Note: the PDK is modified. The flow below ran on IHP SG13G2 with a modified .lib file, in which the cells' delays, pin capacitances and power were randomly rescaled. The results are therefore not those of the original IHP SG13G2. The other PDK files (.lef, .gds, wire RC) are unchanged.

$ cat src/rtl/car_sensor_gen.sv
// Emulates a car passing a two-beam sensor pair (A, B) in the entry or exit direction.
// Each phase is held for STEP_CYCLES clocks. Completed passes are counted per direction.
module car_sensor_gen #(
  parameter int unsigned STEP_CYCLES = 10,
  parameter int unsigned CNT_W       = 8
) (
  input  logic             clk,
  input  logic             rst,
  input  logic             go_in,
  input  logic             go_out,
  output logic             A,
  output logic             B,
  output logic             busy,
  output logic             done,
  output logic             err,
  output logic [CNT_W-1:0] cnt_in,
  output logic [CNT_W-1:0] cnt_out
);

  localparam logic [2:0] S_IDLE = 3'd0;
  localparam logic [2:0] S_P1   = 3'd1;
  localparam logic [2:0] S_P2   = 3'd2;
  localparam logic [2:0] S_P3   = 3'd3;
  localparam logic [2:0] S_GAP  = 3'd4;

  localparam logic [15:0] DWELL_LAST = 16'(STEP_CYCLES - 1);

  logic [2:0]       state_q, state_d;
  logic             dir_q, dir_d;      // 0 = entry, 1 = exit
  logic [15:0]      dwell_q, dwell_d;
  logic [1:0]       ab_q, ab_d;        // {A, B}
  logic             busy_q, busy_d;
  logic             done_q, done_d;
  logic             err_q, err_d;
  logic [CNT_W-1:0] cnt_in_q, cnt_in_d;
  logic [CNT_W-1:0] cnt_out_q, cnt_out_d;

  logic dwell_end;

  assign dwell_end = (dwell_q == DWELL_LAST);

  always_comb begin
    state_d   = state_q;
    dir_d     = dir_q;
    dwell_d   = dwell_q;
    done_d    = 1'b0;
    cnt_in_d  = cnt_in_q;
    cnt_out_d = cnt_out_q;

    // Requests are rejected while busy, or when both directions collide in idle.
    if (state_q == S_IDLE) begin
      err_d = go_in & go_out;
    end else begin
      err_d = go_in | go_out;
    end

    case (state_q)
      S_IDLE: begin
        if (go_in ^ go_out) begin
          state_d = S_P1;
          dir_d   = go_out;
          dwell_d = 16'd0;
        end
      end
      S_P1, S_P2, S_P3, S_GAP: begin
        if (dwell_end) begin
          dwell_d = 16'd0;
          case (state_q)
            S_P1:    state_d = S_P2;
            S_P2:    state_d = S_P3;
            S_P3:    state_d = S_GAP;
            default: begin
              state_d = S_IDLE;
              done_d  = 1'b1;
              if (dir_q) begin
                cnt_out_d = cnt_out_q + CNT_W'(1);
              end else begin
                cnt_in_d  = cnt_in_q + CNT_W'(1);
              end
            end
          endcase
        end else begin
          dwell_d = dwell_q + 16'd1;
        end
      end
      default: begin
        state_d = S_IDLE;
        dwell_d = 16'd0;
      end
    endcase

    busy_d = (state_d != S_IDLE);

    // Sensor levels follow the next state so they switch on the same edge as the state.
    case (state_d)
      S_P1:    ab_d = dir_d ? 2'b10 : 2'b01;
      S_P2:    ab_d = 2'b11;
      S_P3:    ab_d = dir_d ? 2'b01 : 2'b10;
      default: ab_d = 2'b00;
    endcase
  end

  always_ff @(posedge clk) begin
    if (rst) begin
      state_q   <= S_IDLE;
      dir_q     <= 1'b0;
      dwell_q   <= 16'd0;
      ab_q      <= 2'b00;
      busy_q    <= 1'b0;
      done_q    <= 1'b0;
      err_q     <= 1'b0;
      cnt_in_q  <= '0;
      cnt_out_q <= '0;
    end else begin
      state_q   <= state_d;
      dir_q     <= dir_d;
      dwell_q   <= dwell_d;
      ab_q      <= ab_d;
      busy_q    <= busy_d;
      done_q    <= done_d;
      err_q     <= err_d;
      cnt_in_q  <= cnt_in_d;
      cnt_out_q <= cnt_out_d;
    end
  end

  assign A       = ab_q[1];
  assign B       = ab_q[0];
  assign busy    = busy_q;
  assign done    = done_q;
  assign err     = err_q;
  assign cnt_in  = cnt_in_q;
  assign cnt_out = cnt_out_q;

endmodule

$ cat config.mk
export PLATFORM = ihp-sg13g2
export DESIGN_NAME = car_sensor_gen
export DESIGN_NICKNAME = d
export VERILOG_FILES = /design/src/rtl/car_sensor_gen.sv
export SDC_FILE = /design/constraint.sdc
export NUM_CORES = 1
export LEC_CHECK = 0
export BUFFER_PORTS_ARGS = -buffer_cell sg13g2_buf_4
export CAP_MARGIN = 0
export CELL_PAD_IN_SITES_DETAIL_PLACEMENT = 0
export CELL_PAD_IN_SITES_GLOBAL_PLACEMENT = 1
export CORE_MARGIN = 20
export CORE_UTILIZATION = 50
export DETAILED_ROUTE_END_ITERATION = 6
export LIB_FILES = /design/modified/sg13g2_stdcell_typ_1p20V_25C.lib
export PLACE_DENSITY = 0.86
export SYNTH_ARGS = -nofsm -noshare
export SYNTH_HDL_FRONTEND = slang
export SYNTH_SLANG_ARGS = --single-unit
$ cat constraint.sdc
create_clock -name clk -period 3 [get_ports clk]
set_input_delay 0.15 -clock clk [delete_from_list [all_inputs] [get_ports clk]]
set_output_delay 0.15 -clock clk [all_outputs]
set_load 0.02 [all_outputs]
$ cat ihp-sg13g2_excerpts/config.mk
# From ihp-sg13g2/config.mk (excerpt)
# The design's config.mk overrides what is set with ?=.
export DONT_USE_CELLS += \
sg13g2_lgcp_1 \
sg13g2_sighold \
sg13g2_slgcp_1 \
sg13g2_dfrbp_2
export CORE_MARGIN ?= 17.5
export PLACE_DENSITY ?= 0.65
export MIN_ROUTING_LAYER    ?= Metal2
export MAX_ROUTING_LAYER    ?= Metal5
$ cat ihp-sg13g2_excerpts/tech.lef
# From ihp-sg13g2/lef/sg13g2_tech.lef (excerpt)
LAYER Metal1
  TYPE ROUTING ;
  DIRECTION HORIZONTAL ;
  PITCH 0.42 ;
  WIDTH 0.16 ;
END Metal1
LAYER Metal2
  TYPE ROUTING ;
  DIRECTION VERTICAL ;
  PITCH 0.48 ;
  WIDTH 0.20 ;
END Metal2
LAYER Metal3
  TYPE ROUTING ;
  DIRECTION HORIZONTAL ;
  PITCH 0.42 ;
  WIDTH 0.20 ;
END Metal3
LAYER Metal4
  TYPE ROUTING ;
  DIRECTION VERTICAL ;
  PITCH 0.48 ;
  WIDTH 0.20 ;
END Metal4
LAYER Metal5
  TYPE ROUTING ;
  DIRECTION HORIZONTAL ;
  PITCH 0.42 ;
  WIDTH 0.20 ;
END Metal5
# From ihp-sg13g2/lef/sg13g2_stdcell.lef (excerpt)
SITE CoreSite
  CLASS CORE ;
  SIZE 0.48 BY 3.78 ;
END CoreSite
$ cat ihp-sg13g2_excerpts/setRC.tcl
# From ihp-sg13g2/setRC.tcl (excerpt)
# Resistance in kohm and capacitance in pF, per um of wire. Final timing uses extracted values instead.
set_layer_rc -layer Metal2 -resistance 2.53519E-03 -capacitance 1.69121E-04
set_layer_rc -layer Metal3 -resistance 1.54329E-03 -capacitance 1.82832E-04
set_layer_rc -layer Metal4 -resistance 6.31424E-04 -capacitance 1.66454E-04
set_layer_rc -layer Metal5 -resistance 6.84051E-04 -capacitance 8.57431E-05
set_wire_rc -signal -resistance 2.07259E-03 -capacitance 1.73072E-04
set_wire_rc -clock -resistance 2.48603E-03 -capacitance 1.44812E-04
$ cat ihp-sg13g2_excerpts/modified/cells.lib
/* modified .lib: these are not the original PDK's values */
/* An excerpt, not the whole library; the values are the modified ones that the flow read. It holds,
   for a selection of cell families, the type with the most total area after synthesis of run 1.
   Some cells of the worst setup path after layout of run 1 are included. Some of that path's arcs
   have their delay table, with only the index points near the path's slews and loads. Where several
   tables fit an arc's edges, the slowest sets its delay; tables that set no delay on this path are
   left out. The other tables are samples, cut to their first index points. Other cells, attributes
   and tables are omitted. */
/* /design/modified/sg13g2_stdcell_typ_1p20V_25C.lib (modified) */
library (sg13g2_stdcell_typ_1p20V_25C) {
  delay_model : table_lookup;
  capacitive_load_unit (1,pf);
  leakage_power_unit : "1pW";
  time_unit : "1ns";
  voltage_unit : "1V";
  input_threshold_pct_fall : 50;
  input_threshold_pct_rise : 50;
  nom_voltage : 1.2;
  output_threshold_pct_fall : 50;
  output_threshold_pct_rise : 50;
  slew_lower_threshold_pct_fall : 20;
  slew_lower_threshold_pct_rise : 20;
  slew_upper_threshold_pct_fall : 80;
  slew_upper_threshold_pct_rise : 80;
  power_lut_template (POWER_7x7ds1) {
    variable_1 : input_transition_time;
    variable_2 : total_output_net_capacitance;
  }
  lu_table_template (TIMING_DELAY_7x7ds1) {
    variable_1 : input_net_transition;
    variable_2 : total_output_net_capacitance;
  }
  power_lut_template (passive_POWER_7x1ds1) {
    variable_1 : input_transition_time;
  }
  cell (sg13g2_a21oi_1) {
    area : 9.072;
    cell_leakage_power : 76.6996;
    pin (Y) {
      direction : "output";
      function : "!((A1*A2)+B1)";
      internal_power () {
        related_pin : "B1";
        rise_power (POWER_7x7ds1) {
          index_1 ("0.0186, 0.0966, 0.174");
          index_2 ("0.001, 0.0234");
          values ( \
            "0.00280007, 0.00335874", \
            "0.00272585, 0.00304801", \
            "0.00291813, 0.00295243" \
          );
        }
      }
    }
    pin (A1) {
      direction : "input";
      capacitance : 0.00319476;
      rise_capacitance : 0.00316508;
      fall_capacitance : 0.00322444;
    }
    pin (A2) {
      direction : "input";
      capacitance : 0.00323246;
      rise_capacitance : 0.00328157;
      fall_capacitance : 0.00318335;
    }
    pin (B1) {
      direction : "input";
      capacitance : 0.00305099;
      rise_capacitance : 0.00312573;
      fall_capacitance : 0.00297626;
    }
  }
  cell (sg13g2_a221oi_1) {
    area : 14.5152;
    pin (Y) {
      direction : "output";
      function : "!((A1*A2)+(B1*B2)+C1)";
      timing () {
        related_pin : "B1";
        timing_sense : negative_unate;
        timing_type : combinational;
        when : "(A1 * !A2 * B2 * !C1)";
        cell_rise (TIMING_DELAY_7x7ds1) {
          index_1 ("0.0186, 0.0966, 0.174");
          index_2 ("0.001, 0.0234, 0.039");
          values ( \
            "0.150788, 0.468047, 0.685383", \
            "0.192926, 0.515001, 0.733281", \
            "0.223706, 0.556029, 0.774857" \
          );
        }
      }
    }
    pin (A1) {
      direction : "input";
      capacitance : 0.00314454;
      rise_capacitance : 0.00311773;
      fall_capacitance : 0.00317136;
    }
    pin (A2) {
      direction : "input";
      capacitance : 0.00318262;
      rise_capacitance : 0.00323381;
      fall_capacitance : 0.00313144;
    }
    pin (B1) {
      direction : "input";
      capacitance : 0.0031;
      rise_capacitance : 0.00309118;
      fall_capacitance : 0.00310882;
    }
    pin (B2) {
      direction : "input";
      capacitance : 0.00320183;
      rise_capacitance : 0.00327036;
      fall_capacitance : 0.0031333;
    }
    pin (C1) {
      direction : "input";
      capacitance : 0.00302725;
      rise_capacitance : 0.00310937;
      fall_capacitance : 0.00294514;
    }
  }
  cell (sg13g2_and4_1) {
    area : 14.5152;
    cell_leakage_power : 89.6263;
    pin (X) {
      direction : "output";
      function : "(A*B*C*D)";
      timing () {
        related_pin : "A";
        timing_sense : positive_unate;
        timing_type : combinational;
        cell_rise (TIMING_DELAY_7x7ds1) {
          index_1 ("0.0186, 0.0966, 0.174");
          index_2 ("0.001, 0.0234, 0.039");
          values ( \
            "0.159296, 0.27531, 0.339105", \
            "0.201404, 0.318378, 0.38206", \
            "0.235795, 0.354053, 0.418159" \
          );
        }
      }
    }
    pin (A) {
      direction : "input";
      capacitance : 0.00267784;
      rise_capacitance : 0.00266273;
      fall_capacitance : 0.00269295;
    }
    pin (B) {
      direction : "input";
      capacitance : 0.00282024;
      rise_capacitance : 0.00285919;
      fall_capacitance : 0.00278128;
    }
    pin (C) {
      direction : "input";
      capacitance : 0.00281504;
      rise_capacitance : 0.00286452;
      fall_capacitance : 0.00276557;
    }
    pin (D) {
      direction : "input";
      capacitance : 0.00282404;
      rise_capacitance : 0.00288418;
      fall_capacitance : 0.00276389;
    }
  }
  cell (sg13g2_buf_1) {
    area : 7.2576;
    cell_leakage_power : 59.5712;
    pin (X) {
      direction : "output";
      function : "A";
      timing () {
        related_pin : "A";
        timing_sense : positive_unate;
        timing_type : combinational;
        cell_rise (TIMING_DELAY_7x7ds1) {
          index_1 ("0.174, 0.3294, 0.6408");
          index_2 ("0.0234, 0.039");
          values ( \
            "0.244214, 0.30651", \
            "0.289867, 0.352046", \
            "0.356081, 0.417727" \
          );
        }
      }
    }
    pin (A) {
      direction : "input";
      capacitance : 0.00314611;
      rise_capacitance : 0.00318689;
      fall_capacitance : 0.00310533;
    }
  }
  cell (sg13g2_dfrbpq_1) {
    area : 48.9888;
    cell_leakage_power : 454.359;
    pin (Q) {
      direction : "output";
      function : "IQ";
      timing () {
        related_pin : "CLK";
        timing_sense : non_unate;
        timing_type : rising_edge;
        cell_fall (TIMING_DELAY_7x7ds1) {
          index_1 ("0.0186, 0.0966, 0.174");
          index_2 ("0.001, 0.0234, 0.039");
          values ( \
            "0.271542, 0.368048, 0.428967", \
            "0.337733, 0.434461, 0.495621", \
            "0.382232, 0.478908, 0.540001" \
          );
        }
      }
    }
    pin (CLK) {
      direction : "input";
      capacitance : 0.00276968;
      rise_capacitance : 0.00296935;
      fall_capacitance : 0.00253673;
      internal_power () {
        rise_power (passive_POWER_7x1ds1) {
          index_1 ("0.0186, 0.0966");
          values ( \
            "0.00950025, 0.00916803" \
          );
        }
      }
    }
    pin (D) {
      direction : "input";
      capacitance : 0.00141962;
      rise_capacitance : 0.00140953;
      fall_capacitance : 0.00142972;
    }
    pin (RESET_B) {
      direction : "input";
      capacitance : 0.00508666;
      rise_capacitance : 0.00509659;
      fall_capacitance : 0.00507838;
    }
    ff (IQ,IQN) {
      clear : "RESET_B'";
      clocked_on : "CLK";
      next_state : "D";
    }
  }
  cell (sg13g2_inv_1) {
    area : 5.4432;
    cell_leakage_power : 42.2121;
    pin (Y) {
      direction : "output";
      function : "!(A)";
      timing () {
        related_pin : "A";
        timing_sense : negative_unate;
        timing_type : combinational;
        cell_rise (TIMING_DELAY_7x7ds1) {
          index_1 ("0.0186, 0.0966");
          index_2 ("0.001, 0.0234");
          values ( \
            "0.0230325, 0.0950845", \
            "0.0446134, 0.142664" \
          );
        }
      }
    }
    pin (A) {
      direction : "input";
      capacitance : 0.00372769;
      rise_capacitance : 0.00379496;
      fall_capacitance : 0.00366042;
    }
  }
  cell (sg13g2_mux2_1) {
    area : 18.144;
    cell_leakage_power : 189.681;
    pin (X) {
      direction : "output";
      function : "(!S*A0)+(S*A1)";
      timing () {
        related_pin : "S";
        timing_sense : negative_unate;
        timing_type : combinational;
        when : "(A0 * !A1)";
        cell_fall (TIMING_DELAY_7x7ds1) {
          index_1 ("0.0966, 0.174, 0.3294");
          index_2 ("0.001, 0.0234, 0.039");
          values ( \
            "0.282067, 0.390315, 0.449763", \
            "0.316956, 0.425011, 0.484704", \
            "0.367002, 0.475211, 0.53474" \
          );
        }
      }
    }
    pin (A0) {
      direction : "input";
      capacitance : 0.00367033;
      rise_capacitance : 0.00372637;
      fall_capacitance : 0.00361427;
    }
    pin (A1) {
      direction : "input";
      capacitance : 0.00380769;
      rise_capacitance : 0.00386351;
      fall_capacitance : 0.00375186;
    }
    pin (S) {
      direction : "input";
      capacitance : 0.00666641;
      rise_capacitance : 0.0067275;
      fall_capacitance : 0.00660532;
    }
  }
  cell (sg13g2_nand2_1) {
    area : 7.2576;
    pin (Y) {
      direction : "output";
      function : "!(A*B)";
      timing () {
        related_pin : "B";
        timing_sense : negative_unate;
        timing_type : combinational;
        cell_fall (TIMING_DELAY_7x7ds1) {
          index_1 ("0.174, 0.3294, 0.6408");
          index_2 ("0.001, 0.0234");
          values ( \
            "0.0895052, 0.237594", \
            "0.111723, 0.299579", \
            "0.141237, 0.396027" \
          );
        }
      }
    }
    pin (A) {
      direction : "input";
      capacitance : 0.00357855;
      rise_capacitance : 0.00363027;
      fall_capacitance : 0.00352683;
    }
    pin (B) {
      direction : "input";
      capacitance : 0.00369287;
      rise_capacitance : 0.00383908;
      fall_capacitance : 0.00354665;
    }
  }
  cell (sg13g2_nand3_1) {
    area : 9.072;
    cell_leakage_power : 98.5188;
    pin (Y) {
      direction : "output";
      function : "!(A*B*C)";
    }
    pin (A) {
      direction : "input";
      capacitance : 0.00357091;
      rise_capacitance : 0.00361552;
      fall_capacitance : 0.00352631;
    }
    pin (B) {
      direction : "input";
      capacitance : 0.00373177;
      rise_capacitance : 0.00386249;
      fall_capacitance : 0.00360105;
    }
    pin (C) {
      direction : "input";
      capacitance : 0.00369417;
      rise_capacitance : 0.00384431;
      fall_capacitance : 0.00354403;
    }
  }
  cell (sg13g2_nor2_1) {
    area : 7.2576;
    cell_leakage_power : 90.3866;
    pin (Y) {
      direction : "output";
      function : "!(A+B)";
      timing () {
        related_pin : "A";
        timing_sense : negative_unate;
        timing_type : combinational;
        cell_rise (TIMING_DELAY_7x7ds1) {
          index_1 ("0.174, 0.3294");
          index_2 ("0.001, 0.0234, 0.039");
          values ( \
            "0.098085, 0.288995, 0.403033", \
            "0.117756, 0.348705, 0.470764" \
          );
        }
      }
      internal_power () {
        related_pin : "B";
        rise_power (POWER_7x7ds1) {
          index_1 ("0.0186, 0.0966");
          index_2 ("0.001, 0.0234");
          values ( \
            "0.00227585, 0.00270153", \
            "0.00219086, 0.00244346" \
          );
        }
      }
    }
    pin (A) {
      direction : "input";
      capacitance : 0.00310149;
      rise_capacitance : 0.00307242;
      fall_capacitance : 0.00313056;
    }
    pin (B) {
      direction : "input";
      capacitance : 0.00297744;
      rise_capacitance : 0.00305263;
      fall_capacitance : 0.00290225;
    }
  }
  cell (sg13g2_o21ai_1) {
    area : 9.072;
    cell_leakage_power : 84.8488;
    pin (Y) {
      direction : "output";
      function : "!((A1+A2)*B1)";
      timing () {
        related_pin : "A1";
        timing_sense : negative_unate;
        timing_type : combinational;
        cell_rise (TIMING_DELAY_7x7ds1) {
          index_1 ("0.0186, 0.0966, 0.174");
          index_2 ("0.001, 0.0234");
          values ( \
            "0.0715204, 0.239281", \
            "0.102023, 0.273954", \
            "0.121856, 0.303629" \
          );
        }
      }
    }
    pin (A1) {
      direction : "input";
      capacitance : 0.00461902;
      rise_capacitance : 0.00474593;
      fall_capacitance : 0.00449212;
    }
    pin (A2) {
      direction : "input";
      capacitance : 0.00457662;
      rise_capacitance : 0.00483273;
      fall_capacitance : 0.00432051;
    }
    pin (B1) {
      direction : "input";
      capacitance : 0.00439719;
      rise_capacitance : 0.00452048;
      fall_capacitance : 0.00427391;
    }
  }
  cell (sg13g2_or3_1) {
    area : 12.7008;
    cell_leakage_power : 67.0577;
    pin (X) {
      direction : "output";
      function : "(A+B+C)";
      timing () {
        related_pin : "A";
        timing_sense : positive_unate;
        timing_type : combinational;
        cell_rise (TIMING_DELAY_7x7ds1) {
          index_1 ("0.0186, 0.0966, 0.174");
          index_2 ("0.001, 0.0234");
          values ( \
            "0.0826322, 0.169212", \
            "0.134966, 0.222051", \
            "0.170546, 0.259028" \
          );
        }
      }
    }
    pin (A) {
      direction : "input";
      capacitance : 0.00293148;
      rise_capacitance : 0.00294344;
      fall_capacitance : 0.00291954;
    }
    pin (B) {
      direction : "input";
      capacitance : 0.00285622;
      rise_capacitance : 0.00289775;
      fall_capacitance : 0.00281469;
    }
    pin (C) {
      direction : "input";
      capacitance : 0.00271548;
      rise_capacitance : 0.00282431;
      fall_capacitance : 0.00260666;
    }
  }
  cell (sg13g2_tiehi) {
    area : 7.2576;
    cell_leakage_power : 38.3236;
    pin (L_HI) {
      direction : "output";
      function : "1";
    }
  }
  cell (sg13g2_xnor2_1) {
    area : 14.5152;
    cell_leakage_power : 136.337;
    pin (Y) {
      direction : "output";
      function : "!(A^B)";
      timing () {
        related_pin : "A";
        timing_sense : non_unate;
        timing_type : combinational;
        cell_rise (TIMING_DELAY_7x7ds1) {
          index_1 ("0.0186, 0.0966, 0.174");
          index_2 ("0.001, 0.0234");
          values ( \
            "0.0669072, 0.22929", \
            "0.100783, 0.268857", \
            "0.121828, 0.303031" \
          );
        }
      }
    }
    pin (A) {
      direction : "input";
      capacitance : 0.00719589;
      rise_capacitance : 0.00723837;
      fall_capacitance : 0.00715341;
    }
    pin (B) {
      direction : "input";
      capacitance : 0.00651304;
      rise_capacitance : 0.0065403;
      fall_capacitance : 0.00648577;
    }
  }
}
The following results are with the modified .lib, not the original.
# --- Yosys cells after proc, flatten, opt, wreduce, memory -nomap -nowiden ---
# Cells that the tools add are included.
# W data, S select, Z words.
totals:
  output_inout_bits: 21
  in_bits: 4
  elab_cells: 49
  ff_bits: 41
classes:
  add_sub_neg: 3
  n_bitwise: 7
  n_reduce_logical: 7
  n_mux: 14
  n_eq_ne: 9
ops:
  columns: ["cell", "n"]
  rows:
  - ["$mux W16", 2]
  - ["$pmux W16 S2", 1]
  - ["$add A16 B1 Y16 const B", 1]
  - ["$add A8 B1 Y8 const B", 2]
  - ["$eq A16 B4 Y1 const B", 1]
  - ["$eq A3 B2 Y1 const B", 4]
  - ["$pmux W3 S3", 1]
  - ["$reduce_and A4 Y1", 2]
  - ["$eq A3 B1 Y1 const B", 2]
  - ["$mux W3", 2]
  - ["$pmux W2 S3", 1]
  - ["$pmux W3 S2", 1]
  - ["$reduce_or A3 Y1", 2]
  - ["$mux W1", 4]
  - ["$mux W2", 2]
  - ["$not A1 Y1", 4]
  - ["$reduce_or A4 Y1", 1]
  - ["$eq A3 B3 Y1 const B", 1]
  - ["$logic_not A3 Y1", 1]
  - ["$reduce_bool A3 Y1", 1]
  - ["$ne A2 B1 Y1 const B", 1]
  - ["$and A1 B1 Y1", 1]
  - ["$or A1 B1 Y1", 1]
  - ["$xor A1 B1 Y1", 1]

# --- Longest topological paths before layout ---
# Gate-level depths: netlist of run 1.
logic_depth:
  depth_word: 6
  depth_mapped: 6
  mapped_depth_nobuf: 5

# --- Least setup slack after synthesis of run 1 ---
# OpenSTA, ideal clock, no wires.
synth_timing:
  path_type: "register to register"
  from: "register dwell_q[8]"
  to: "register ab_q[1]"
  n_path_buf: 0
  period_less_slack_ns: 2.006
  path_slack_ns: 0.994
  setup_time_ns: 0.285
  stages_incl_launch_ff: 6
  arrival_time_ns: 1.720
  cell_sequence: "dfrbpq_1 -> nor4_2 -> nand2_1 -> nor2_1 -> mux2_1 -> a221oi_1"
synth_via:
  elab_chain_cells: 5
synth_lines:
  columns: ["element", "line", "source"]
  rows:
  - ["start: declaration", "30", "logic [15:0] dwell_q, dwell_d;"]
  - ["start signal: assignment", "117", "dwell_q <= dwell_d;"]
  - ["$eq A16 B4 Y1 (*)", "40", "assign dwell_end = (dwell_q == DWELL_LAST);"]
  - ["$mux W3 (*)", "66", "if (dwell_end) begin"]
  - ["$pmux W3 S2 (*)", "57", "case (state_q)"]
  - ["$eq A3 B2 Y1 or $eq A3 B1 Y1 (tied branches)", "95", "case (state_d)"]
  - ["$pmux W2 S3 (*)", "95", null]
  - ["end signal: assignment", "108", "ab_q <= 2'b00;"]
  - ["end signal: assignment", "118", "ab_q <= ab_d;"]
  - ["end: declaration", "31", "logic [1:0] ab_q, ab_d;"]
# Every way passes the cells marked *; elsewhere a longest branch is shown, timed or not.
# A chain may end at the register's enable or synchronous reset.

# --- Worst setup path in the final report of run 1 ---
# Ends and elaborated chain as after synthesis.

# --- The excerpt's cells in the synthesized netlist of run 1 ---
synth_cells_by_type:
  columns: ["cell_type", "n", "total_area_um2"]
  rows:
  - ["dfrbpq_1", 41, 2008.5]
  - ["a21oi_1", 24, 217.7]
  - ["nor2_1", 30, 217.7]
  - ["xnor2_1", 11, 159.7]
  - ["nand3_1", 17, 154.2]
  - ["o21ai_1", 17, 154.2]
  - ["nand2_1", 16, 116.1]
  - ["inv_1", 13, 70.8]
  - ["or3_1", 5, 63.5]
  - ["mux2_1", 3, 54.4]
  - ["and4_1", 3, 43.5]
  - ["buf_1", 6, 43.5]
  - ["a221oi_1", 2, 29.0]
  - ["tiehi", 1, 7.3]
  - ["other types (15)", 63, 745.7]
  - ["total", 252, 4086.0]

# --- Worst setup path after layout of run 1, arc by arc ---
# Loads are pin plus wire capacitance. Wire resistance can move a delay away from a plain table lookup.
layout_launch:
  path_type: "register to register"
  launch_clock_arrival_ns: 0.3696
layout_arcs:
  columns: ["cell_type", "arc", "edge_in_out", "wire_delay_in_ns", "input_transition_ns", "fanout", "load_cap_pF", "cell_delay_ns"]
  rows:
  - ["dfrbpq_1", "CLK to Q", "rise to fall", 0.0000, 0.0656, 5, 0.0278, 0.4253]
  - ["nor4_2", "A to Y", "fall to rise", 0.0002, 0.1601, 2, 0.0097, 0.2541]
  - ["buf_1", "A to X", "rise to rise", 0.0001, 0.1869, 8, 0.0345, 0.2921]
  - ["nand2_1", "B to Y", "rise to fall", 0.0000, 0.2096, 4, 0.0205, 0.2315]
  - ["nor2_1", "A to Y", "fall to rise", 0.0002, 0.2043, 3, 0.0211, 0.2802]
  - ["mux2_1", "S to X", "rise to fall", 0.0002, 0.2858, 1, 0.0042, 0.3686]
  - ["a221oi_1", "B1 to Y", "fall to rise", 0.0000, 0.0690, 1, 0.0024, 0.1979]
layout_path_end:
  arrival_time_ns: 2.4202
  t_required_ns: 3.0966
  path_slack_ns: 0.6764

The following results are with the modified .lib, not the original.
==> reports/results.txt, run 1 <==
Outcome = completed
Initial Util = 52.1%
Setup tns final = 0 ns
Worst-Margin Slew = 0.459 ns
Crit-path slowest cell = dfrbpq_1
Clk pin slew, worst setup/hold paths = 0.07 ns
I/O Buffers = 24
Detailed placement HPWL = 5.22 mm
Cts repair resizes = 0
Metal3 Routed Length = 3.13 mm
Worst path bufs/invs = 1
Final Hold Fails = 0
Die area = 17,000 um^2
Via Count = 1,899
CP Data Arrival Time = 2.42 ns
Power per cell area = 211 nW/um^2
Synthesized area = 4090 um^2
Final setup fails = 0
Post-synthesis register bit count = 41
Worst R2R Setup Slack = 0.68 ns
WS Path Type = register to register
Max-fanout violation count = 0
Initial antenna violation count = 0
Peak supply drop = 0.00182 V
Critical Path Source Type = register
Most frequent cells in the layout = 41 x dfrbpq_1, 41 x tiehi, 33 x buf_4, 30 x nor2_1, 24 x a21oi_1
Worst path top cell family by delay = simple AND/OR/NAND/NOR gates
Clock Latency Late Sink = 0.38 ns
Total power = 1.03 mW
Antenna Cells = 0
Post-CTS setup-driven buffer insertion count = 0
Site Rows = 23
Num CTS Buffers = 9
RSZ-0062 raised after global routing = false
First-pass GRT wire length = 11.4 mm
Synth Area per Inst = 16.2 um^2
Sequential share of the synthesized area = 49.2%
I/O pins = 25
1st-iter DRT viols = 54
WHS = 0.0239 ns
WL per Instance = 20.5 um
WL Metal4 = 122 um
Lkg Pwr = 140 nW
Area contributors post-synth = dfrbpq_1 49%, nor2_1 5.3%, a21oi_1 5.3%, xnor2_1 3.9%, nand3_1 3.8%
Clock sinks = 41
# DRC = 0
TritonCTS clock tree = built
GRT Util Overall = 5.82%
Max Cap Viol = 0
Post-synthesis cell type count = 29
Post-layout util = 62.5%
Final nets = 332
R2R cell count = 6
Htree depth = 3
Final period util = 77.5%
Crit path largest cell delay = 0.43 ns
CP Cell Sequence = nor4_2 > buf_1 > nand2_1 > nor2_1 > mux2_1 > a221oi_1
Crit path from = dwell_q[8]
WL final = 6.82 mm
FMAX = 430 MHz
Largest area contributor in the synthesized netlist = dfrbpq_1
Crit-path max FO = 8
Worst r2r dst = ab_q[1]
Dpl cell area = 4720 um^2
GRT Residual Overflow = 0
Crit. path cell count = 6
CTS max path bufs = 2
Metal2 Wirelength = 3.57 mm
Final ANT Viol Nets = 0
Worst min path class = primary input to register
Rel. slew slack = 81.7%
Die height = 130 um
Max Slew Vio Count = 0
Final min period = 2.32 ns
Die W = 130 um
Top cell type's share of synthesized area = 49.2%
Post-cts hold buffer count = 0
Crit. End Element = register
Largest net degree at the start of global routing = 9
Design Area, Final = 4900 um^2
Number of detailed-route iterations in the first pass = 4
CTS root buffer = buf_4
Vias per cell = 5.70
Share of layout cells above drive strength 1 = 11.4%
Core footprint = 7850 um^2
Predominant post-synthesis flop cell = dfrbpq_1
Post-Synthesis Cells = 252
Layout area overhead = 20.0%
Routability congestion estimate = 0.509
CP required = 3.10 ns
Clock skew = 0.00939 ns
Worst r2r src = dwell_q[8]
CP endpoint = ab_q[1]
Ys Warns = 1
Vias in the first global route = 1,987
Taps Inserted = 0
layer usage:
| metal | vias up | GRT usage (%) | part of all wire, % |
|---|---|---|---|
| Metal1 | 1036 | - | - |
| Metal2 | 842 | 14.4 | 52 |
| Metal3 | 21 | 9.46 | 46 |
| Metal4 | 0 | 0 | 1.8 |
| Metal5 | - | 0 | 0 |
where the power goes:
group | switching [mW] | total, mW | internal, mW
clock network | 0.139 | 0.326 | 0.187
registers | 0.00516 | 0.643 | 0.638
logic | 0.0410 | 0.0650 | 0.0240
total | 0.185 | 1.03 | 0.849
worst min-delay path by stage:
| stage | startpoint | endpoint | slack [ns] | cells past startpoint |
|---|---|---|---|---|
| 3_3_place_gp | rst | dir_q | 0.42 | 2 |
| 5_1_grt | rst | dir_q | 0.001 | 2 |
| 2_1_floorplan | rst | cnt_out[6] | 0.24 | 1 |
| 4_1_cts | rst | done | 0.01 | 2 |
| 3_5_place_dp | rst | dir_q | 0.42 | 2 |
| 6_report | rst | done | 0.02 | 2 |
cells by family after synthesis:
logic type	Yosys count	share of synthesized area, %
XOR/XNOR	20	7.10
AO/OA/AOI/OAI	46	10.7
other	1	0.178
buffers and inverters	21	3.37
flip-flops	41	49.2
multiplexers	3	1.33
AND/OR/NAND/NOR	120	28.2
state kept, by name, indices dropped and copies added (netlist names):
| register | count |
|---|---|
| done | 1 |
| cnt_out | 8 |
| dwell_q | 16 |
| ab_q | 2 |
| state_q | 3 |
| dir_q | 1 |
| busy | 1 |
| err | 1 |
| cnt_in | 8 |
area by class of cell:
cell class / count / area [um^2]
inverter: 13 / 70.8
clock buffer: 16 / 181
timing repair buffer: 33 / 414
sequential: 41 / 2010
fill: 434 / 2940
tie: 41 / 298
multi-input combinational: 189 / 1930
synth_stat cells (4+ instances only):
cell type / count
nor2b_1: 7
nand2_1: 16
nand4_1: 12
or2_1: 4
xor2_1: 9
buf_1: 6
inv_1: 13
dfrbpq_1: 41
nor2_1: 30
nand3_1: 17
xnor2_1: 11
a21oi_1: 24
nor3_1: 10
o21ai_1: 17
nor4_2: 5
and2_1: 4
or3_1: 5
per-stage QoR:
step	std cells	setup WS, ns
finish	333	0.676
global route	333	0.564
detailed placement	317	0.742
CTS	333	0.706
floorplan	292	0.994
global placement	317	0.724
Note: power is estimated with default switching activity, not from simulation.
==> run 2: changes to the inputs <==
CORE_UTILIZATION = 42   (was 50)
PLACE_DENSITY = 0.77   (was 0.86)
clock period = 2.05 ns   (was 3 ns; I/O delays follow)
The following results are with the modified .lib, not the original.
==> run 2 against run 1 <==
Cell count is 9.9% higher; clock skew up 0.0059 ns; sequential cell count stayed put; power is 49% higher; maximum frequency rose by 18%; core utilization down 6.6 points; cell area increased by 6.1%; global-route usage decreased by 0.16 points.
==> reports/results.txt, run 2 (synthesis results as in run 1) <==
Detailed placement HPWL = 5.75 mm (was 5.22 mm)
Site Rows = 25 (was 23)
Initial Util = 43.9% (was 52.1%)
Final ANT Viol Nets = 0 (unchanged)
Most common cell after layout, fill and taps aside = buf_1
FMAX = 507 MHz (was 430 MHz)
Outcome = completed (unchanged)
R2R cell count = 5 (was 6)
I/O Buffers = 24 (unchanged)
Layout area overhead = 27.4% (was 20.0%)
Final nets = 365 (was 332)
CP Data Arrival Time = 2.06 ns (was 2.42 ns)
Htree depth = 3 (unchanged)
Clock Latency Late Sink = 0.38 ns (about the same)
WL Metal4 = 99 um (was 122 um)
Rel. slew slack = 86.9% (was 81.7%)
Max Cap Viol = 0 (unchanged)
Clk pin slew, worst setup/hold paths = 0.07 ns (about the same)
Peak supply drop = 0.00257 V (was 0.00182 V)
Share of layout cells above drive strength 1 = 15.0% (was 11.4%)
Crit. End Element = register (unchanged)
Power per cell area = 295 nW/um^2 (was 211 nW/um^2)
TritonCTS clock tree = built (unchanged)
First-pass GRT wire length = 12.3 mm (was 11.4 mm)
Clock sinks = 41 (unchanged)
Fillers = 536 (was 434)
Initial antenna violation count = 0 (unchanged)
Final min period = 1.97 ns (was 2.32 ns)
Final Hold Fails = 0 (unchanged)
GRT Util Overall = 5.66% (was 5.82%)
Largest net degree at the start of global routing = 9 (unchanged)
Crit-path max FO = 5 (was 8)
Num CTS Buffers = 9 (unchanged)
Die area = 19,200 um^2 (was 17,000 um^2)
Final setup fails = 0 (unchanged)
Metal2 Wirelength = 4.15 mm (was 3.57 mm)
CP required = 2.13 ns (was 3.10 ns)
Max reg flops = 16 (unchanged)
Number of detailed-route iterations in the first pass = 4 (unchanged)
Via Count = 2,032 (was 1,899)
WL per Instance = 21.1 um (was 20.5 um)
CP endpoint = ab_q[1] (unchanged)
Vias in the first global route = 2,081 (was 1,987)
Worst-Margin Slew = 0.329 ns (was 0.459 ns)
Critical Path Source Type = register (unchanged)
Max-fanout violation count = 0 (unchanged)
CTS root buffer = buf_4 (unchanged)
Metal3 Routed Length = 3.46 mm (was 3.13 mm)
Vias per cell = 5.55 (was 5.70)
Crit path from = dwell_q[3] (was dwell_q[8])
Worst r2r src = dwell_q[3] (was dwell_q[8])
Routability congestion estimate = 0.471 (was 0.509)
WS Path Type = register to register (unchanged)
Biggest register = dwell_q (unchanged)
Die W = 139 um (was 130 um)
Highest metal used = Metal4 (unchanged)
RSZ-0062 raised after global routing = true (was false)
Antenna Cells = 0 (unchanged)
Total power = 1.54 mW (was 1.03 mW)
Worst r2r dst = ab_q[1] (unchanged)
Max Slew Vio Count = 0 (unchanged)
I/O pins = 25 (unchanged)
# DRC = 0 (unchanged)
Worst min path class = primary input to register (unchanged)
Taps Inserted = 0 (unchanged)
Final period util = 96.2% (was 77.5%)
Most frequent cells in the layout = 42 x buf_1, 41 x tiehi, 37 x dfrbpq_1, 35 x buf_4, 28 x nor2_1 (was 41 x dfrbpq_1, 41 x tiehi, 33 x buf_4, 30 x nor2_1, 24 x a21oi_1)
GRT Residual Overflow = 0 (unchanged)
Lkg Pwr = 188 nW (was 140 nW)
Core footprint = 9300 um^2 (was 7850 um^2)
Worst R2R Setup Slack = 0.08 ns (was 0.68 ns)
Setup tns final = 0 ns (unchanged)
1st-iter DRT viols = 123 (was 54)
WL final = 7.71 mm (was 6.82 mm)
Die height = 139 um (was 130 um)
Clock skew = 0.0153 ns (was 0.00939 ns)
CTS max path bufs = 2 (unchanged)
## run 2: worst max-delay path: stages, from the launching register on
cell and delay [ns]:
dfrbpq_1 0.42, nor2b_1 0.24, nand3_1 0.32, nor2_2 0.17, mux2_1 0.31, a221oi_1 0.22
## run 2: through the flow
stage / util (%) / cell area [um^2] / cells / setup slack (ns) / hold slack, ns
floorplan: - / 4380 / 292 / 0.0444 / 0.195
global placement: 52.8 / 4910 / 342 / 0.0717 / 0.371
detailed placement: 52.8 / 4910 / 342 / 0.0335 / 0.373
CTS: 55.0 / 5110 / 360 / 0.0282 / 0.0313
global route: 56.0 / 5200 / 366 / -0.0541 / 0.0228
finish: 56.0 / 5200 / 366 / 0.0784 / 0.0432
## run 2: routing by layer
| layer | vias up | track usage, % |
|---|---|---|
| Metal2 | 898 | 13.7 |
| Metal5 | - | 0 |
| Metal4 | 0 | 0 |
| Metal1 | 1104 | - |
| Metal3 | 30 | 9.45 |
## run 2: worst min-delay path by stage
| stage | from | endpoint | slack (ns) | cells past startpoint |
|---|---|---|---|---|
| 4_1_cts | go_in | err | 0.03 | 3 |
| 5_1_grt | go_in | err | 0.02 | 3 |
| 3_5_place_dp | rst | dir_q | 0.37 | 2 |
| 3_3_place_gp | rst | dir_q | 0.37 | 2 |
| 2_1_floorplan | rst | cnt_out[6] | 0.20 | 1 |
| 6_report | go_in | err | 0.04 | 3 |
## run 2: layout make-up
type	instances	area, um^2	share of cell area [%]
Clock buffer	16	181	3.49
Inverter	13	70.8	1.36
Multi-Input combinational cell	189	1950	37.6
Sequential cell	41	2020	38.7
Tie cell	41	298	5.72
Timing Repair Buffer	66	684	13.1
## run 2: what timing repair did
item	in CTS	in global routing
resized for setup	0	14
setup buffers	1	6
hold endpoints to repair	2	0
hold buffers	1	0
endpoints found under the setup margin	1	21
pin swaps	0	12
gates cloned	0	0
## run 2: power breakdown
part / internal (mW) / switching, mW
clock: 0.274 / 0.213
sequential: 0.934 / 0.00752
combinational: 0.0426 / 0.0661
==> run 3: changes to the inputs <==
RECOVER_POWER = 50   (was unset)
The following results are with the modified .lib, not the original.
==> run 3 against run 2 <==
Register-to-register slack is essentially flat; critical path type unchanged; sequential share of layout area grew 1.2 points; core utilization shrank 1.6 points.
==> reports/results.txt, run 3 (synthesis results as in run 1) <==
Outcome = completed (unchanged)
Hold wc startpoint = go_in (unchanged)
Worst R2R Setup Slack = 0.08 ns (about the same)
GRT Residual Overflow = 0 (unchanged)
Hold EP = err (unchanged)
Cells on Worst Hold Path = 3 (unchanged)
Register area = 2020 um^2 (unchanged)
Layout area overhead = 23.6% (was 27.4%)
Rel. slew slack = 86.8% (was 86.9%)
Initial antenna violation count = 0 (unchanged)
Area of the multi-input gates = 1950 um^2 (unchanged)
Detailed placement HPWL = 5.75 mm (unchanged)
Post-route insts no fill = 366 (unchanged)
I/O Buffers = 24 (unchanged)
Die W = 139 um (unchanged)
Final ANT Viol Nets = 0 (unchanged)
FMAX = 508 MHz (was 507 MHz)
Largest net degree at the start of global routing = 9 (unchanged)
Place WS = 0.0335 ns (unchanged)
Fillers = 555 (was 536)
Worst r2r src = dwell_q[3] (unchanged)
Switching power = 286 uW (was 287 uW)
Initial Util = 43.9% (unchanged)
CP Data Arrival Time = 2.10 ns (was 2.06 ns)
GRT Util Overall = 5.66% (unchanged)
Clock sinks = 41 (unchanged)
Lkg Pwr = 191 nW (was 188 nW)
Most frequent cells in the layout = 63 x buf_1, 41 x tiehi, 37 x dfrbpq_1, 28 x nor2_1, 22 x a21oi_1 (was 42 x buf_1, 41 x tiehi, 37 x dfrbpq_1, 35 x buf_4, 28 x nor2_1)
RSZ-0062 raised after global routing = true (unchanged)
Clock Latency Late Sink = 0.38 ns (about the same)
Share of layout cells above drive strength 1 = 9.02% (was 15.0%)
Vias per cell = 5.55 (about the same)
Critical Path Source Type = register (unchanged)
Crit path largest cell delay = 0.42 ns (about the same)
Crit-path slowest cell = dfrbpq_1 (unchanged)
Worst path top cell family by delay = simple AND/OR/NAND/NOR gates (unchanged)
WL per Instance = 21.2 um (was 21.1 um)
WS Path Type = register to register (unchanged)
Biggest register = dwell_q (unchanged)
Sequential share of power = 61.4% (was 61.2%)
First-pass GRT wire length = 12.3 mm (unchanged)
Worst-Margin Slew = 0.330 ns (was 0.329 ns)
Inst Count DP = 342 (unchanged)
Final Hold Fails = 0 (unchanged)
Crit-path max FO = 5 (unchanged)
Internal power = 1.24 mW (was 1.25 mW)
Metal4 usage = 0% (unchanged)
Max Slew Vio Count = 0 (unchanged)
Vias in the first global route = 2,081 (unchanged)
Worst path bufs/invs = 0 (unchanged)
Peak supply drop = 0.00255 V (was 0.00257 V)
Clk pin slew, worst setup/hold paths = 0.07 ns (about the same)
Crit. path cell count = 5 (unchanged)
PnR worst setup slack = 0.0807 ns (was 0.0784 ns)
Max reg flops = 16 (unchanged)
Power per cell area = 303 nW/um^2 (was 295 nW/um^2)
Metal3 Track Usage GR = 9.45% (unchanged)
Max-fanout violation count = 0 (unchanged)
Htree depth = 3 (unchanged)
Final nets = 365 (unchanged)
Site Rows = 25 (unchanged)
Via Count = 2,031 (was 2,032)
Clock skew = 0.0157 ns (was 0.0153 ns)
CTS root buffer = buf_4 (unchanged)
WL final = 7.74 mm (was 7.71 mm)
Num CTS Buffers = 9 (unchanged)
CP required = 2.18 ns (was 2.13 ns)
Worst min path class = primary input to register (unchanged)
Max Cap Viol = 0 (unchanged)
Most common cell after layout, fill and taps aside = buf_1 (unchanged)
Crit. End Element = register (unchanged)
1st-iter DRT viols = 107 (was 123)
Metal2 usage = 13.7% (unchanged)
Core footprint = 9300 um^2 (unchanged)
# DRC = 0 (unchanged)
Number of detailed-route iterations in the first pass = 4 (unchanged)
R2R cell count = 5 (unchanged)
GR peak layer = Metal2 (unchanged)
Die area = 19,200 um^2 (unchanged)
Antenna Cells = 0 (unchanged)
CP Cell Sequence = nor2b_1 > and4_2 > nand4_1 > or4_1 > a21oi_1 (was nor2b_1 > nand3_1 > nor2_2 > mux2_1 > a221oi_1)
Routability congestion estimate = 0.471 (unchanged)
Final min period = 1.97 ns (about the same)
Comb pwr share = 6.8% (was 7.1%)
Clock power share = 31.8% (was 31.7%)
Sw frac = 18.7% (about the same)
Final setup fails = 0 (unchanged)
Die height = 139 um (unchanged)
Worst r2r dst = cnt_out[7] (was ab_q[1])
Final period util = 96.1% (was 96.2%)
CTS max path bufs = 2 (unchanged)
TritonCTS clock tree = built (unchanged)
I/O pins = 25 (unchanged)
Taps Inserted = 0 (unchanged)
[run 3: how the worst max path moves through the flow]
| stage | endpoint | slack [ns] | startpoint |
|---|---|---|---|
| CTS | cnt_out[7] | 0.03 | dwell_q[14] |
| finish | cnt_out[7] | 0.08 | dwell_q[3] |
| global route | ab_q[1] | -0.05 | dwell_q[14] |
| floorplan | ab_q[1] | 0.04 | dwell_q[8] |
| detailed placement | cnt_out[7] | 0.03 | dwell_q[10] |
| global placement | cnt_out[7] | 0.07 | dwell_q[5] |
[run 3: power groups by stage]
stage | registers [mW] | clock network [mW] | logic [mW]
finish | 0.941 | 0.487 | 0.103
global route | 0.940 | 0.530 | 0.115
CTS | 0.940 | 0.499 | 0.105
detailed placement | 0.960 | 0 | 0.103
global placement | 0.960 | 0 | 0.103
floorplan | 0.962 | 0 | 0.0584
[run 3: final cells by class]
| type | instances | area share (%) |
|---|---|---|
| sequential | 41 | 39.9 |
| clock buffer | 16 | 3.59 |
| inverter | 13 | 1.40 |
| tie | 41 | 5.89 |
| timing repair buffer | 66 | 10.5 |
| multi-input combinational | 189 | 38.7 |
[run 3: worst min-delay path: stages]
cell	delay, ns
buf_4	0.11
o21ai_1	0.05
a21oi_1	0.09
[run 3: stage by stage]
stage / instance area, um^2 / power, mW / setup TNS [ns] / hold slack (ns) / util (%)
final: 5050 / 1.53 / 0 / 0.0432 / 54.3
after global placement: 4910 / 1.06 / 0 / 0.371 / 52.8
after detailed placement: 4910 / 1.06 / 0 / 0.373 / 52.8
after floorplan: 4380 / 1.02 / 0 / 0.195 / -
after CTS: 5110 / 1.54 / 0 / 0.0313 / 55.0
after global routing: 5050 / 1.58 / -0.261 / 0.0228 / 54.3
[run 3: repair_timing]
action,4_1_cts,5_1_grt
setup endpoints to repair,1,21
pin swaps,0,12
hold buffers,1,0
gates resized for setup,0,14
setup buffers,1,6
hold endpoints to repair,2,0
[run 3: layer usage]
layer	wire length, um	vias up
Metal1	-	1104
Metal2	4140	889
Metal3	3480	38
Metal4	127	0
Metal5	0	-
